==> src/rtl/seg7_pkg.sv <==
// Shared 7-segment pattern constants (active-low, bit order g..a) and capture FSM states.
package seg7_pkg;

  localparam logic [6:0] SEG7_0    = 7'b1000000;
  localparam logic [6:0] SEG7_1    = 7'b1111001;
  localparam logic [6:0] SEG7_2    = 7'b0100100;
  localparam logic [6:0] SEG7_3    = 7'b0110000;
  localparam logic [6:0] SEG7_4    = 7'b0011001;
  localparam logic [6:0] SEG7_5    = 7'b0010010;
  localparam logic [6:0] SEG7_6    = 7'b0000010;
  localparam logic [6:0] SEG7_7    = 7'b1111000;
  localparam logic [6:0] SEG7_8    = 7'b0000000;
  localparam logic [6:0] SEG7_9    = 7'b0010000;
  localparam logic [6:0] SEG7_A    = 7'b0001000;
  localparam logic [6:0] SEG7_B    = 7'b0000011;
  localparam logic [6:0] SEG7_C    = 7'b1000110;
  localparam logic [6:0] SEG7_D    = 7'b0100001;
  localparam logic [6:0] SEG7_E    = 7'b0000110;
  localparam logic [6:0] SEG7_F    = 7'b0001110;
  localparam logic [6:0] SEG7_DASH = 7'b0111111;

  typedef enum logic {
    ST_SYNC    = 1'b0,
    ST_CAPTURE = 1'b1
  } state_t;

endpackage

==> src/rtl/seg7_scan_capture_if.sv <==
// Display bus as seen by the capture block: scanner pins in, decoded frame out.
// err_count exists only when SEG7_CAPTURE_ERRCNT_EN is defined.
interface seg7_scan_capture_if #(
  parameter int NUM_DIGITS = 4
);
  logic [6:0]              seg;
  logic [NUM_DIGITS-1:0]   an;
  logic [4*NUM_DIGITS-1:0] value;
  logic [NUM_DIGITS-1:0]   ovf;
  logic [NUM_DIGITS-1:0]   bad;
  logic                    frame_valid;
`ifdef SEG7_CAPTURE_ERRCNT_EN
  logic [7:0]              err_count;
`endif

  modport master (
    output seg, an,
`ifdef SEG7_CAPTURE_ERRCNT_EN
    input  err_count,
`endif
    input  value, ovf, bad, frame_valid
  );

  modport slave (
    input  seg, an,
`ifdef SEG7_CAPTURE_ERRCNT_EN
    output err_count,
`endif
    output value, ovf, bad, frame_valid
  );
endinterface

==> src/rtl/seg7_pattern_decode.sv <==
// Combinational active-low segment pattern -> hex nibble, with dash (ovf) and undecodable (bad) flags.
module seg7_pattern_decode
  import seg7_pkg::*;
(
  input  logic [6:0] seg,
  output logic [3:0] nibble,
  output logic       ovf,
  output logic       bad
);

  always_comb begin
    nibble = 4'h0;
    ovf    = 1'b0;
    bad    = 1'b0;
    case (seg)
      SEG7_0:    nibble = 4'h0;
      SEG7_1:    nibble = 4'h1;
      SEG7_2:    nibble = 4'h2;
      SEG7_3:    nibble = 4'h3;
      SEG7_4:    nibble = 4'h4;
      SEG7_5:    nibble = 4'h5;
      SEG7_6:    nibble = 4'h6;
      SEG7_7:    nibble = 4'h7;
      SEG7_8:    nibble = 4'h8;
      SEG7_9:    nibble = 4'h9;
      SEG7_A:    nibble = 4'hA;
      SEG7_B:    nibble = 4'hB;
      SEG7_C:    nibble = 4'hC;
      SEG7_D:    nibble = 4'hD;
      SEG7_E:    nibble = 4'hE;
      SEG7_F:    nibble = 4'hF;
      SEG7_DASH: ovf    = 1'b1;
      default:   bad    = 1'b1;
    endcase
  end

endmodule

==> src/rtl/seg7_scan_capture.sv <==
// Samples the multiplexed display bus, debounces each digit and publishes whole frames.
// Optional saturating bad-pattern counter enabled by SEG7_CAPTURE_ERRCNT_EN.
module seg7_scan_capture
  import seg7_pkg::*;
#(
  parameter int NUM_DIGITS    = 4,
  parameter int STABLE_CYCLES = 4
) (
  input logic                clk,
  input logic                reset,
  seg7_scan_capture_if.slave bus
);

  localparam int CNT_W = $clog2(STABLE_CYCLES);
  localparam int IDX_W = (NUM_DIGITS > 1) ? $clog2(NUM_DIGITS) : 1;
  localparam int SMP_W = NUM_DIGITS + 7;
  localparam logic [CNT_W-1:0]      CNT_MAX    = CNT_W'(STABLE_CYCLES - 1);
  localparam logic [CNT_W-1:0]      CNT_PRE    = CNT_W'(STABLE_CYCLES - 2);
  localparam logic [NUM_DIGITS-1:0] MASK_FIRST = NUM_DIGITS'(1);

  logic [6:0]              s_seg_q;
  logic [NUM_DIGITS-1:0]   s_an_q;
  logic [SMP_W-1:0]        smp, prev_q;
  logic [CNT_W-1:0]        cnt_q, cnt_d;
  logic                    same, onehot, accept;
  logic [IDX_W-1:0]        idx;
  logic [3:0]              dec_nib;
  logic                    dec_ovf, dec_bad;
  state_t                  state_q, state_d;
  logic [NUM_DIGITS-1:0]   mask_q, mask_d;
  logic [4*NUM_DIGITS-1:0] sh_val_q, sh_val_d, value_q, value_d;
  logic [NUM_DIGITS-1:0]   sh_ovf_q, sh_ovf_d, sh_bad_q, sh_bad_d;
  logic [NUM_DIGITS-1:0]   ovf_q, ovf_d, bad_q, bad_d;
  logic                    frame_valid_q, frame_valid_d;

  seg7_pattern_decode u_decode (
    .seg    (s_seg_q),
    .nibble (dec_nib),
    .ovf    (dec_ovf),
    .bad    (dec_bad)
  );

  // Stability counter: an accept fires once, on the cycle the count reaches its ceiling.
  assign onehot = ($countones(~s_an_q) == 1);

  always_comb begin
    smp    = {s_an_q, s_seg_q};
    same   = (smp == prev_q);
    cnt_d  = '0;
    if (same) cnt_d = (cnt_q == CNT_MAX) ? cnt_q : cnt_q + CNT_W'(1);
    accept = same && (cnt_q == CNT_PRE) && onehot;
  end

  always_comb begin
    idx = '0;
    for (int i = 0; i < NUM_DIGITS; i++) begin
      if (!s_an_q[i]) idx = IDX_W'(i);
    end
  end

  // Frame assembly: digit 0 opens (or reopens) a frame; a full mask publishes next cycle.
  always_comb begin
    state_d       = state_q;
    mask_d        = mask_q;
    sh_val_d      = sh_val_q;
    sh_ovf_d      = sh_ovf_q;
    sh_bad_d      = sh_bad_q;
    value_d       = value_q;
    ovf_d         = ovf_q;
    bad_d         = bad_q;
    frame_valid_d = 1'b0;
    case (state_q)
      ST_SYNC: begin
        if (accept && idx == '0) begin
          sh_val_d[3:0] = dec_nib;
          sh_ovf_d[0]   = dec_ovf;
          sh_bad_d[0]   = dec_bad;
          mask_d        = MASK_FIRST;
          state_d       = ST_CAPTURE;
        end
      end
      ST_CAPTURE: begin
        if (&mask_q) begin
          value_d       = sh_val_q;
          ovf_d         = sh_ovf_q;
          bad_d         = sh_bad_q;
          frame_valid_d = 1'b1;
          mask_d        = '0;
          state_d       = ST_SYNC;
        end else if (accept) begin
          sh_val_d[4*idx +: 4] = dec_nib;
          sh_ovf_d[idx]        = dec_ovf;
          sh_bad_d[idx]        = dec_bad;
          if (idx == '0) mask_d = MASK_FIRST;
          else           mask_d[idx] = 1'b1;
        end
      end
      default: state_d = ST_SYNC;
    endcase
  end

  always_ff @(posedge clk) begin
    if (reset) begin
      s_seg_q       <= '1;
      s_an_q        <= '1;
      prev_q        <= '1;
      cnt_q         <= '0;
      state_q       <= ST_SYNC;
      mask_q        <= '0;
      sh_val_q      <= '0;
      sh_ovf_q      <= '0;
      sh_bad_q      <= '0;
      value_q       <= '0;
      ovf_q         <= '0;
      bad_q         <= '0;
      frame_valid_q <= 1'b0;
    end else begin
      s_seg_q       <= bus.seg;
      s_an_q        <= bus.an;
      prev_q        <= smp;
      cnt_q         <= cnt_d;
      state_q       <= state_d;
      mask_q        <= mask_d;
      sh_val_q      <= sh_val_d;
      sh_ovf_q      <= sh_ovf_d;
      sh_bad_q      <= sh_bad_d;
      value_q       <= value_d;
      ovf_q         <= ovf_d;
      bad_q         <= bad_d;
      frame_valid_q <= frame_valid_d;
    end
  end

  assign bus.value       = value_q;
  assign bus.ovf         = ovf_q;
  assign bus.bad         = bad_q;
  assign bus.frame_valid = frame_valid_q;

`ifdef SEG7_CAPTURE_ERRCNT_EN
  logic [7:0] err_count_q, err_count_d;

  always_comb begin
    err_count_d = err_count_q;
    if (accept && dec_bad && err_count_q != 8'hFF) err_count_d = err_count_q + 8'd1;
  end

  always_ff @(posedge clk) begin
    if (reset) err_count_q <= '0;
    else       err_count_q <= err_count_d;
  end

  assign bus.err_count = err_count_q;
`endif

endmodule

==> src/flat_wrapper.sv <==
// flat-port wrapper written by rule: the top's interface ports become plain ports
module seg7_scan_capture_flat import seg7_pkg::*;
#(
  parameter int NUM_DIGITS    = 4,
  parameter int STABLE_CYCLES = 4
)
  (clk, reset, bus_seg, bus_an, bus_value, bus_ovf, bus_bad, bus_frame_valid);
  seg7_scan_capture_if #(.NUM_DIGITS(NUM_DIGITS)) bus_i ();
  input logic clk;
  input logic reset;
  input wire logic [$bits(bus_i.seg)-1:0] bus_seg;
  input wire logic [$bits(bus_i.an)-1:0] bus_an;
  output wire logic [$bits(bus_i.value)-1:0] bus_value;
  output wire logic [$bits(bus_i.ovf)-1:0] bus_ovf;
  output wire logic [$bits(bus_i.bad)-1:0] bus_bad;
  output wire logic [$bits(bus_i.frame_valid)-1:0] bus_frame_valid;
  assign bus_i.seg = bus_seg;
  assign bus_i.an = bus_an;
  assign bus_value = bus_i.value;
  assign bus_ovf = bus_i.ovf;
  assign bus_bad = bus_i.bad;
  assign bus_frame_valid = bus_i.frame_valid;
  seg7_scan_capture #(.NUM_DIGITS(NUM_DIGITS), .STABLE_CYCLES(STABLE_CYCLES)) u_core (.clk(clk), .reset(reset), .bus(bus_i));
endmodule
==> config.mk <==
export PLATFORM = ihp-sg13g2
export DESIGN_NAME = seg7_scan_capture_flat
export DESIGN_NICKNAME = d
export VERILOG_FILES = /design/src/rtl/seg7_pkg.sv /design/src/rtl/seg7_scan_capture_if.sv /design/src/rtl/seg7_pattern_decode.sv /design/src/rtl/seg7_scan_capture.sv /design/src/flat_wrapper.sv
export SDC_FILE = /design/constraint.sdc
export NUM_CORES = 1
export LEC_CHECK = 0
export BUFFER_PORTS_ARGS = -buffer_cell sg13g2_buf_2
export CAP_MARGIN = 20
export CORE_ASPECT_RATIO = 0.8
export CORE_MARGIN = 22
export CORE_UTILIZATION = 58
export DETAILED_ROUTE_END_ITERATION = 10
export GPL_TIMING_DRIVEN = 0
export PLACE_DENSITY = 0.81
export SETUP_SLACK_MARGIN = 0.15
export SLEW_MARGIN = 10
export SYNTH_ARGS = -nofsm -noshare
export SYNTH_HDL_FRONTEND = slang
export SYNTH_SLANG_ARGS = --single-unit
==> constraint.sdc <==
create_clock -name clk -period 1.91 [get_ports clk]
set_input_delay 0.191 -clock clk [delete_from_list [all_inputs] [get_ports clk]]
set_output_delay 0.191 -clock clk [all_outputs]
set_load 0.01 [all_outputs]
==> results of run 1 <==
[power by group through the flow]
stage	combinational (mW)	clock, mW	sequential [mW]
2_1_floorplan	0.0909	0	2.22
3_3_place_gp	0.116	0	2.22
3_5_place_dp	0.128	0	2.22
4_1_cts	0.130	1.06	2.20
5_1_grt	0.165	1.12	2.20
6_report	0.148	1.05	2.20
[routing by layer]
layer   vias up  global-route usage (%)  routed length, µm
Metal4        6                  0.0398                433
Metal2     1322                    19.2               6570
Metal1     1604                       -                  -
Metal3       87                    12.2               5520
Metal5        -                       0                 18
[metrics by stage]
step                utilization, %  total power [mW]  std cells
floorplan                        -              2.31        460
global placement              67.0              2.34        496
detailed placement            68.3              2.35        516
CTS                           71.9              3.39        535
global route                  73.4              3.48        546
finish                        73.4              3.39        546
[logic make-up after synthesis]
kind of cell | after synthesis
DFF | 78
and+or+nand+nor | 195
xor gates and xnor gates | 13
muxes | 8
other | 1
buffers and inverters | 30
AOI/OAI and AO/OA | 58
[layout make-up]
type                            count  share of cell area [%]
Multi-Input combinational cell    274                    32.0
Tie cell                           78                    6.83
Clock inverter                      2                   0.131
Timing Repair Buffer               67                    7.77
Buffer                             22                    1.93
Inverter                            8                   0.525
Clock buffer                       17                    4.73
Sequential cell                    78                    46.1
[Yosys cell counts (all sizes together)]
cell	number
dfrbpq	78
nand2	64
a21oi	35
or2	24
buf	22
nand3b	22
nor2	22
o21ai	16
nor3	14
xnor2	13
nand3	10
nor2b	10
inv	8
mux2	8
nand2b	8
nand4	6
and2	5
a22oi	4
nor4	4
or3	3
a221oi	2
and4	2
a21o	1
or4	1
tiehi	1
[timing repair]
action / 4_1_cts / 5_1_grt
hold endpoints to repair: 0 / 10
hold buffers: 0 / 10
endpoints found under the setup margin: 0 / 3
setup buffers: 0 / 1
[worst max-delay path, cell delays in order, from the launching register on]
cell             delay, ps
sg13g2_dfrbpq_1        190
sg13g2_buf_1            90
sg13g2_buf_1           170
sg13g2_inv_1           150
sg13g2_nand2_1         130
sg13g2_or3_1           120
sg13g2_o21ai_1          50
sg13g2_a221oi_1        390
sg13g2_o21ai_1         150
[state kept, by name, indices dropped and copies added (netlist names)]
| name | count |
|---|---|
| u_core.bus.value | 16 |
| u_core.sh_val_q | 16 |
| u_core.prev_q | 11 |
| u_core.s_seg_q | 7 |
| u_core.bus.bad | 4 |
| u_core.bus.ovf | 4 |
| u_core.mask_q | 4 |
| u_core.s_an_q | 4 |
| u_core.sh_bad_q | 4 |
| u_core.sh_ovf_q | 4 |
| u_core.cnt_q | 2 |
| u_core.bus.frame_valid | 1 |
| u_core.state_q | 1 |
[path summary, 6_finish.rpt]
check | start | to | slack (ps) | depth (start not counted)
worst max-delay path | u_core.s_seg_q[6] | u_core.sh_val_q[4] | 330 | 8
worst min-delay path | bus_seg[6] | u_core.s_seg_q[6] | 40 | 2
worst max register to register | u_core.s_seg_q[6] | u_core.sh_val_q[4] | 330 | 8
worst min register to register | u_core.mask_q[1] | u_core.mask_q[1] | 280 | 2
==> impl_summary.md, run 1 <==
Floorplan
The floorplan step defined a die boundary enclosing 23000 µm². The initial core utilization is 59.2%. The horizontal die dimension is 164 µm. The die is 140 µm tall. For this design the top-level I/O count stands at 38. The number of rows created at floorplan is 25.

During tapcell insertion the tool placed 0 well taps. The floorplan core area is 11300 µm².

Run status
The checks that failed: max-fanout violations. The flow ran to the end, but the final reports show violations.

Power
The clock network accounts for 30.8% of the total power. Internal power comes to 2.88 mW. Combinational cells account for 4.4% of the total power.

Across the VDD grid, the largest voltage drop is 6.56 mV. The switching power of the nets is 511 µW. Summed over all cells, the static leakage comes to 233 nW. Net switching is 15.1% of the power. The power per standard cell area is 409 nW/µm². The sequential cell fraction of total power is 64.8%.

CTS
The clock sink total is 78. The H-tree was split into 4 levels. The root buffer selected by CTS is sg13g2_buf_4. Gates resized during post-CTS repair numbered 0.

The clock reaches the later pin of the worst-skew pair after 340 ps. The clock tree from TritonCTS is built. In this run, CTS created clock tree buffers numbering 17. The clock passes through at most 2 buffers. After clock tree synthesis, the clock-pin slew on the worst setup and hold paths is 30 ps.

Timing
The number of hold violations in the final report came to 0. For the final routed database, the setup TNS stands at 0 ps. Timing would allow up to 0.635 GHz. The worst path setup slack after routing is 334 ps. The max-slew violation total from the final report was 0. The worst-margin pin slew is 455 ps. The final clock period utilization by the worst path is 82.5%. The number of max-fanout violations in the final report came to 1. The final setup skew is 3.81 ps. Setup violations remaining at the end of the flow were counted as 0. Hold timing on the final database bottoms out at a slack of 38.0 ps. The relative slew slack is 81.8%. Setup repair after global routing left no endpoint under its margin. The minimum clock period after layout is 1580 ps.

Global route
The initial antenna violation count came to 0. The global-route total usage across every layer is 7.65%. The global route total overflow is 0.

Entering global routing, the biggest net connects 17 pins. The via count of the first global-routing pass is 3109. The first global-routing pass estimated 19.6 mm of wire.

Place
The wire-length estimate of the detail-placed layout is 9.61 mm. The routability congestion estimate is 0.485. The count of input and output buffers is 36. The setup slack after placement is 316 ps.

After detailed placement, the total cell area comes to 7710 µm².

Routing
In this run, the number of DRC markers left after iteration 0 of detailed routing was 198. For this block, the via count after detailed routing is 3019. Dividing the detail-routed wire length by the instance count gives 23.0 µm. The number of remaining DRC errors is 0. The total wire length is 12.5 mm. The antenna violation net count after detailed routing is 0. Dividing the detail-routed via count by the number of cells gives 5.53. The total iterations of the first detailed-routing run is 4.

Logic synthesis
In the post-synthesis netlist, the biggest area contributors are sg13g2_dfrbpq_1, sg13g2_nand2_1, sg13g2_a21oi_1. The mux cell area share after synthesis is 2.17%. After synthesis, the mean cell area works out to 17.4 µm². After synthesis, flip-flops and latches occupy 57.2% of the total area.

Synthesis handed over a netlist of 383 instances. Counting distinct cell types in the post-synthesis netlist gives 29. After synthesis the cells add up to 6680 µm². The synthesized netlist devotes 8.20% of its cell area to compound gates. The yosys synthesis warning count is 1.

The synthesized design contains 78 register bits. By area, the combinational part of the netlist is dominated by simple AND/OR/NAND/NOR gates. The synthesized netlist devotes 26.5% of its cell area to simple gates. Of the post-synthesis cell area, the dominant cell type holds 57.2%. After Yosys synthesis, XOR and XNOR cells account for 2.82% of the synthesized area. The synthesized design spends more area on one cell type than any other, namely sg13g2_dfrbpq_1.

Cells and area
The final cell area excluding filler cells is 8290 µm². Leaving out fill and tap cells, the most frequent cells in the layout are sg13g2_dfrbpq_1, sg13g2_tiehi, sg13g2_nand2_1, sg13g2_buf_1, sg13g2_buf_2. Summing all flip-flop and latch instances after layout gives 3820 µm². The post-route netlist has 10.8% of its cells at a drive strength greater than 1. The total inserted antenna cells is 0.

Counting the fill cells in the layout gives 522. Summing all multi-input logic gate instances after layout gives 2650 µm². The growth of design area from synthesis to finish is 24.0%. The total number of nets in the final design is 559.

Critical path
The worst setup path category is flop to flop. Along the worst path, the maximum fanout reaches 8. The kind of end point of the critical path is a flop.

STA puts the critical path data arrival time at 1770 ps. The critical path launch point type is a flop. STA puts the critical path data required time at 2110 ps.

Job
The max-cap violation count is 0.

Worst hold path
The class of the worst hold path is input pin to flop.
No activity file was read; power rests on OpenSTA's default activity.
==> run 2, diff against run 1 <==
==> constraint.sdc (replaced) <==
create_clock -name clk -period 1.5 [get_ports clk]
set_input_delay 0.15 -clock clk [delete_from_list [all_inputs] [get_ports clk]]
set_output_delay 0.15 -clock clk [all_outputs]
set_load 0.01 [all_outputs]
==> impl_summary.md, run 2 (synthesis results as in run 1) <==
Floorplan
The floorplan step set the die height to 140 µm. The number of rows created at floorplan is 25. The count of inserted tapcells is 0. The die covers 23000 µm². Once the floorplan was initialized, standard cells occupied 59.2% of the core. The die is 164 µm wide. The floorplan core area is 11300 µm². The number of primary I/O pins is 38.

CTS
At the later pin of the worst-skew pair, clock insertion delay measures 330 ps. TritonCTS built the clock tree. The TritonCTS buffer count is 17. Counting along the longest clock path gives a buffer depth of 2.

The depth of the CTS H-tree is 4. The clock sink total is 78. The root buffer selected by CTS is sg13g2_buf_4. The register clock-pin slew on the reported worst setup and hold paths is 30 ps.

Global route
The initial antenna violation count is 0. The via count of the first global-routing pass came to 3285. The first-pass GRT wire length is 20.8 mm. The pin count of the biggest net entering global routing is 17.

Global routing used 8.11% of the available tracks across all layers. For this run the aggregate overflow at the end of global routing stands at 0.

Run status
The run finished, with violations left. The final reports fail on max-fanout violations.

Routing
In the routed layout, each cell is associated on average with a via count of 5.65. Routed signal wires occupy layers up through Metal5. After detailed routing, the average wire length per cell comes to 24.1 µm. The first detailed-routing pass took 4 iterations. The detailed router's first-iteration violation count is 323. In this run the remaining antenna-violating nets after routing total 0.

In the routed design, unresolved DRC markers number 0. The via count is 3309. In the detailed route, the total length drawn on Metal3 is 5.89 mm.

The wire length on Metal2 is 7.09 mm. Wires add up to 14.1 mm. The routed wire length on Metal4 is 1.06 mm.

Timing
At the pin with the least slew margin, the transition time is 244 ps. The number of failing setup endpoints in the final timing report is 0. Hold timing on the final database bottoms out at a slack of 208 ps.

The max-slew violation total from the final report was 0. After layout, the minimum clock period comes to 1410 ps. Headroom to the max-slew limit came out at 90.3%. The final setup skew is 3.51 ps.

The final setup TNS is 0 ps. The number of hold violations in the final report is 0. Based on the critical path, the design can be clocked at up to 0.710 GHz. The number of max-fanout violations in the final report came to 1. Setup repair after global routing could not meet its margin everywhere. The final critical path takes up 93.9% of the cycle. Setup slack on the critical path of the routed design comes to 91.8 ps.

Cells and area
The flip-flop and latch area is 3840 µm². The repair_antennas step left the layout with diodes totalling 0. After filler insertion, the fill cell instance count of the layout stands at 429. The area growth from synthesis to layout is 33.4%. In the layout the commonest cells are sg13g2_tiehi, sg13g2_dfrbpq_1, sg13g2_nand2_1, sg13g2_buf_1, sg13g2_buf_2. The multi-input combinational cells in the finished layout cover a total of 2730 µm². The library cell used most frequently in the layout, excluding fill and tap cells, is sg13g2_tiehi. The fraction of final layout cells with drive strength greater than 1 is 19.5%. The total number of nets in the final design is 599.

Critical path
The kind of end point of the critical path is a flop. The required time of the worst setup path is 1710 ps. The setup path with the least slack is of type flop to flop.

The critical path launch point type is a flop. The arrival time reported for the critical path endpoint is 1620 ps. Traced cell by cell, the critical path runs through buf_1, nand3_1, nor3_2, nand2b_1, nor4_2, buf_1, nand3_1, nand2_1. The slowest library cell on the worst path is sg13g2_nor4_2. On the worst path, the slowest cell contributes a delay of 250 ps. Along the worst path, the maximum fanout reaches 7.

Power
The power per standard cell area is 492 nW/µm². Across the VDD grid, the largest voltage drop is 5.92 mV. Summed over all cells, the static leakage comes to 214 nW.

Place
Once detailed placement completed, the half-perimeter wirelength came to 9.61 mm. The routability congestion estimate is 0.485. The count of input and output buffers is 36. Timing analysis after detailed placement gives a worst setup slack of -94.2 ps.

Job
The max-cap violation count is 0.

Worst hold path
The class of the worst hold path is input pin to flop.
## run 2: cell count changes in the layout (fill, tap and decap cells not counted), moves of 4 or more
cell             delta
sg13g2_buf_1       +10
sg13g2_buf_2       +13
sg13g2_buf_4        +7
sg13g2_buf_8        +9
sg13g2_dfrbpq_1     -9
sg13g2_dfrbpq_2     +9
sg13g2_nand2_1      -4
sg13g2_nand2_2      +4
sg13g2_nor2_1       -4
sg13g2_nor2_2       +4
## run 2: metal layers
layer,track usage [%],up-vias
Metal3,12.7,164
Metal1,-,1692
Metal4,0.159,8
Metal2,20.5,1445
Metal5,0,-
## run 2: report_power, final
part	internal (mW)	total [mW]	switching (mW)
clock network	0.807	1.34	0.531
logic	0.110	0.239	0.129
registers	2.79	2.81	0.0157
total	3.71	4.38	0.675
## run 2: final timing paths
check             cells after the start  slack (ps)                 end        startpoint
hold reg to reg                       2         280    u_core.mask_q[1]  u_core.mask_q[1]
setup / recovery                      8          90  u_core.sh_ovf_q[0]  u_core.s_an_q[1]
setup reg to reg                      8          90  u_core.sh_ovf_q[0]  u_core.s_an_q[1]
hold / removal                        3         210    u_core.prev_q[4]             reset
## run 2: what timing repair did
action | in CTS | in global routing
pin swaps | 8 | 19
endpoints found under the hold margin | 11 | 0
hold buffers | 11 | 0
gates resized for setup | 17 | 45
setup buffers | 23 | 17
setup endpoints to repair | 28 | 45
## run 2: cell type report
type | count | share of cell area (%)
Sequential cell | 78 | 43.0
Multi-Input combinational cell | 274 | 30.7
Timing Repair Buffer | 107 | 12.7
Tie cell | 78 | 6.35
Clock buffer | 17 | 4.40
Buffer | 22 | 2.16
Inverter | 8 | 0.550
Clock inverter | 2 | 0.122
## run 2: critical path: cells and delay by family, from the launching register on
| kind | cells | cell delay (ps) |
|---|---|---|
| and+or+nand+nor | 6 | 850 |
| buffers and inverters | 2 | 240 |
| DFF | 1 | 220 |
## run 2: metrics by stage
step / util (%) / power (mW) / cells / cell area [µm²]
3_3_place_gp: 67.0 / 2.97 / 496 / 7570
4_1_cts: 75.8 / 4.36 / 569 / 8560
5_1_grt: 78.9 / 4.49 / 586 / 8910
2_1_floorplan: - / 2.94 / 460 / 7240
3_5_place_dp: 68.3 / 2.99 / 516 / 7710
6_report: 78.9 / 4.38 / 586 / 8910
==> run 3, diff against run 2 <==
--- a/config.mk
+++ b/config.mk
@@ -12,6 +12,7 @@
 export CORE_UTILIZATION = 58
 export DETAILED_ROUTE_END_ITERATION = 10
 export GPL_TIMING_DRIVEN = 0
+export MAX_ROUTING_LAYER = Metal4
 export PLACE_DENSITY = 0.81
 export SETUP_SLACK_MARGIN = 0.15
 export SLEW_MARGIN = 10
==> impl_summary.md, run 3 (synthesis results as in run 1) <==
Place
Port buffering added 36 buffers. Timing analysis after detailed placement gives a worst setup slack of -94.2 ps. The half-perimeter wire length after detailed placement is 9.61 mm. The routability congestion estimate is 0.597.

CTS
The clock passes through at most 2 buffers. At the later pin of the worst-skew pair, clock insertion delay measures 340 ps. The clock tree from TritonCTS is built.

The clock net in this run drives a total of 78 sinks. The register clock-pin slew on the reported worst setup and hold paths is 30 ps. The depth of the CTS H-tree is 4. The root buffer selected by CTS is sg13g2_buf_4. The number of clock buffers added by TritonCTS is 17.

Routing
Wires add up to 14.2 mm. The antenna violation net count after detailed routing is 0. The mean number of vias per cell is 5.62. After detailed routing, the number of remaining DRC violations is 0. The detailed-route wire length per cell is 24.1 µm. The first detailed-routing pass ran for 4 iterations. The detailed router's first-iteration violation count is 264.

The detailed router placed 3304 vias in this run.

Cells and area
The area growth from synthesis to layout is 33.9%. At the end of the flow, the number of nets in the layout was 601. The fraction of final layout cells with drive strength greater than 1 is 19.6%. In the layout the commonest cells are sg13g2_tiehi, sg13g2_dfrbpq_1, sg13g2_nand2_1, sg13g2_buf_1, sg13g2_buf_2. The leading cell type in the layout, fill and taps excluded is sg13g2_tiehi. The total inserted antenna cells is 0.

Timing
Across all setup checks in the final design, the least slack found is 116 ps. Setup violations remaining at the end of the flow were counted as 0. The worst path uses 92.3% of the clock period. Static timing analysis puts the maximum clock frequency at 0.722 GHz. The relative slew slack is 88.8%.

The number of max-fanout violations in the final report is 1. The final setup skew is 4.36 ps. The max-slew violation total from the final report was 0. The worst-margin pin slew is 282 ps.

Setup repair after global routing could not meet its margin everywhere. The final setup TNS is 0 ps. The number of hold violations in the final report is 0. Counting I/O delays and the setup requirement, the final critical path takes 1380 ps.

Critical path
The required time of the worst setup path is 1720 ps. The flop-to-flop setup slack is 120 ps. The worst setup path is of the flop to flop kind. The kind of end point of the critical path is a flop. In this run the worst path has a maximum fanout of 5. At the worst endpoint, the arrival time is 1600 ps.

STA classifies the critical path startpoint as a flop.

Global route
Entering global routing, the biggest net connects 17 pins. The global-route Metal4 utilization is 0.159%. The via count of the first global-routing pass was 3289. The global route total overflow is 0. The initial antenna violation count is 0. The Metal3 usage is 12.5%.

The first global-routing pass estimated 20.9 mm of wire. The most used routing layer is Metal2. Global routing used 11.3% of the available tracks. The Metal2 track demand over resource in global routing is 20.8%.

Worst hold path
The min-delay analysis places its worst path in the category input pin to flop.

Job
The max-cap violation count is 0.

Floorplan
Once the floorplan was initialized, standard cells occupied 59.2% of the core. In this run the standard cell core region covers 11300 µm². The number of primary I/O pins is 38. The area of the die is 23000 µm². The number of rows created at floorplan is 25. The floorplan step set the die width to 164 µm. For this floorplan the total number of well-tap instances is 0.

The height of the die is 140 µm.

Run status
The checks that failed: max-fanout violations. The flow ran to the end, but the final reports show violations.

Power
The static leakage power is 214 nW. Across the VDD grid, the largest voltage drop is 13.1 mV. Dividing total power by cell area gives a power density of 491 nW/µm².
## run 3: cell types whose count changed in the layout (fill, tap and decap cells not counted), sizes merged
cell  change
buf       +2
## run 3: stage by stage
step / total power, mW / cell area (µm²) / hold slack (ps) / utilization (%) / cells
floorplan: 2.94 / 7240 / 255 / - / 460
global placement: 2.97 / 7570 / 273 / 67.0 / 496
detailed placement: 2.99 / 7710 / 276 / 68.3 / 516
CTS: 4.36 / 8560 / 188 / 75.8 / 569
global route: 4.50 / 8950 / 209 / 79.2 / 588
finish: 4.39 / 8950 / 221 / 79.2 / 588
## run 3: final cells by class
| class | count | area [µm²] |
|---|---|---|
| timing repair buffer | 109 | 1160 |
| inverter | 8 | 45.4 |
| multi-input combinational | 274 | 2740 |
| clock buffer | 17 | 392 |
| fill | 426 | 2350 |
| clock inverter | 2 | 10.9 |
| tie | 78 | 566 |
| sequential | 78 | 3840 |
| buffer | 22 | 189 |
## run 3: power by group
| group | internal, mW | switching, mW |
|---|---|---|
| sequential | 2.79 | 0.0157 |
| combinational | 0.109 | 0.131 |
| clock | 0.807 | 0.535 |
| total | 3.71 | 0.682 |
## run 3: repair_timing
| action | CTS | global route |
|---|---|---|
| hold endpoints to repair | 11 | 0 |
| hold buffers | 11 | 0 |
| pin swaps | 8 | 20 |
| gates resized for setup | 17 | 46 |
| setup buffers | 23 | 19 |
| setup endpoints to repair | 28 | 47 |
## run 3: final timing paths
kind	startpoint	to	cells past startpoint
min	reset	u_core.prev_q[4]	3
max reg2reg	u_core.s_an_q[0]	u_core.sh_ovf_q[3]	8
min reg2reg	u_core.mask_q[1]	u_core.mask_q[1]	2
max	u_core.s_an_q[0]	u_core.sh_ovf_q[3]	8
## run 3: metal layers
layer   wire length (µm)  up-vias  share of wire [%]
Metal1                 -     1692                  -
Metal2              7550     1455                 53
Metal5                 0        -                  0
Metal4               721        0                5.1
Metal3              5910      157                 42
## run 3: critical path, cell delays in order, from the launching register on
cell and delay, ps:
sg13g2_dfrbpq_2 220, sg13g2_xnor2_1 150, sg13g2_nand4_1 160, sg13g2_buf_2 120, sg13g2_nor4_2 80, sg13g2_buf_2 130, sg13g2_nand2b_2 130, sg13g2_mux2_1 180
sg13g2_and2_1 90
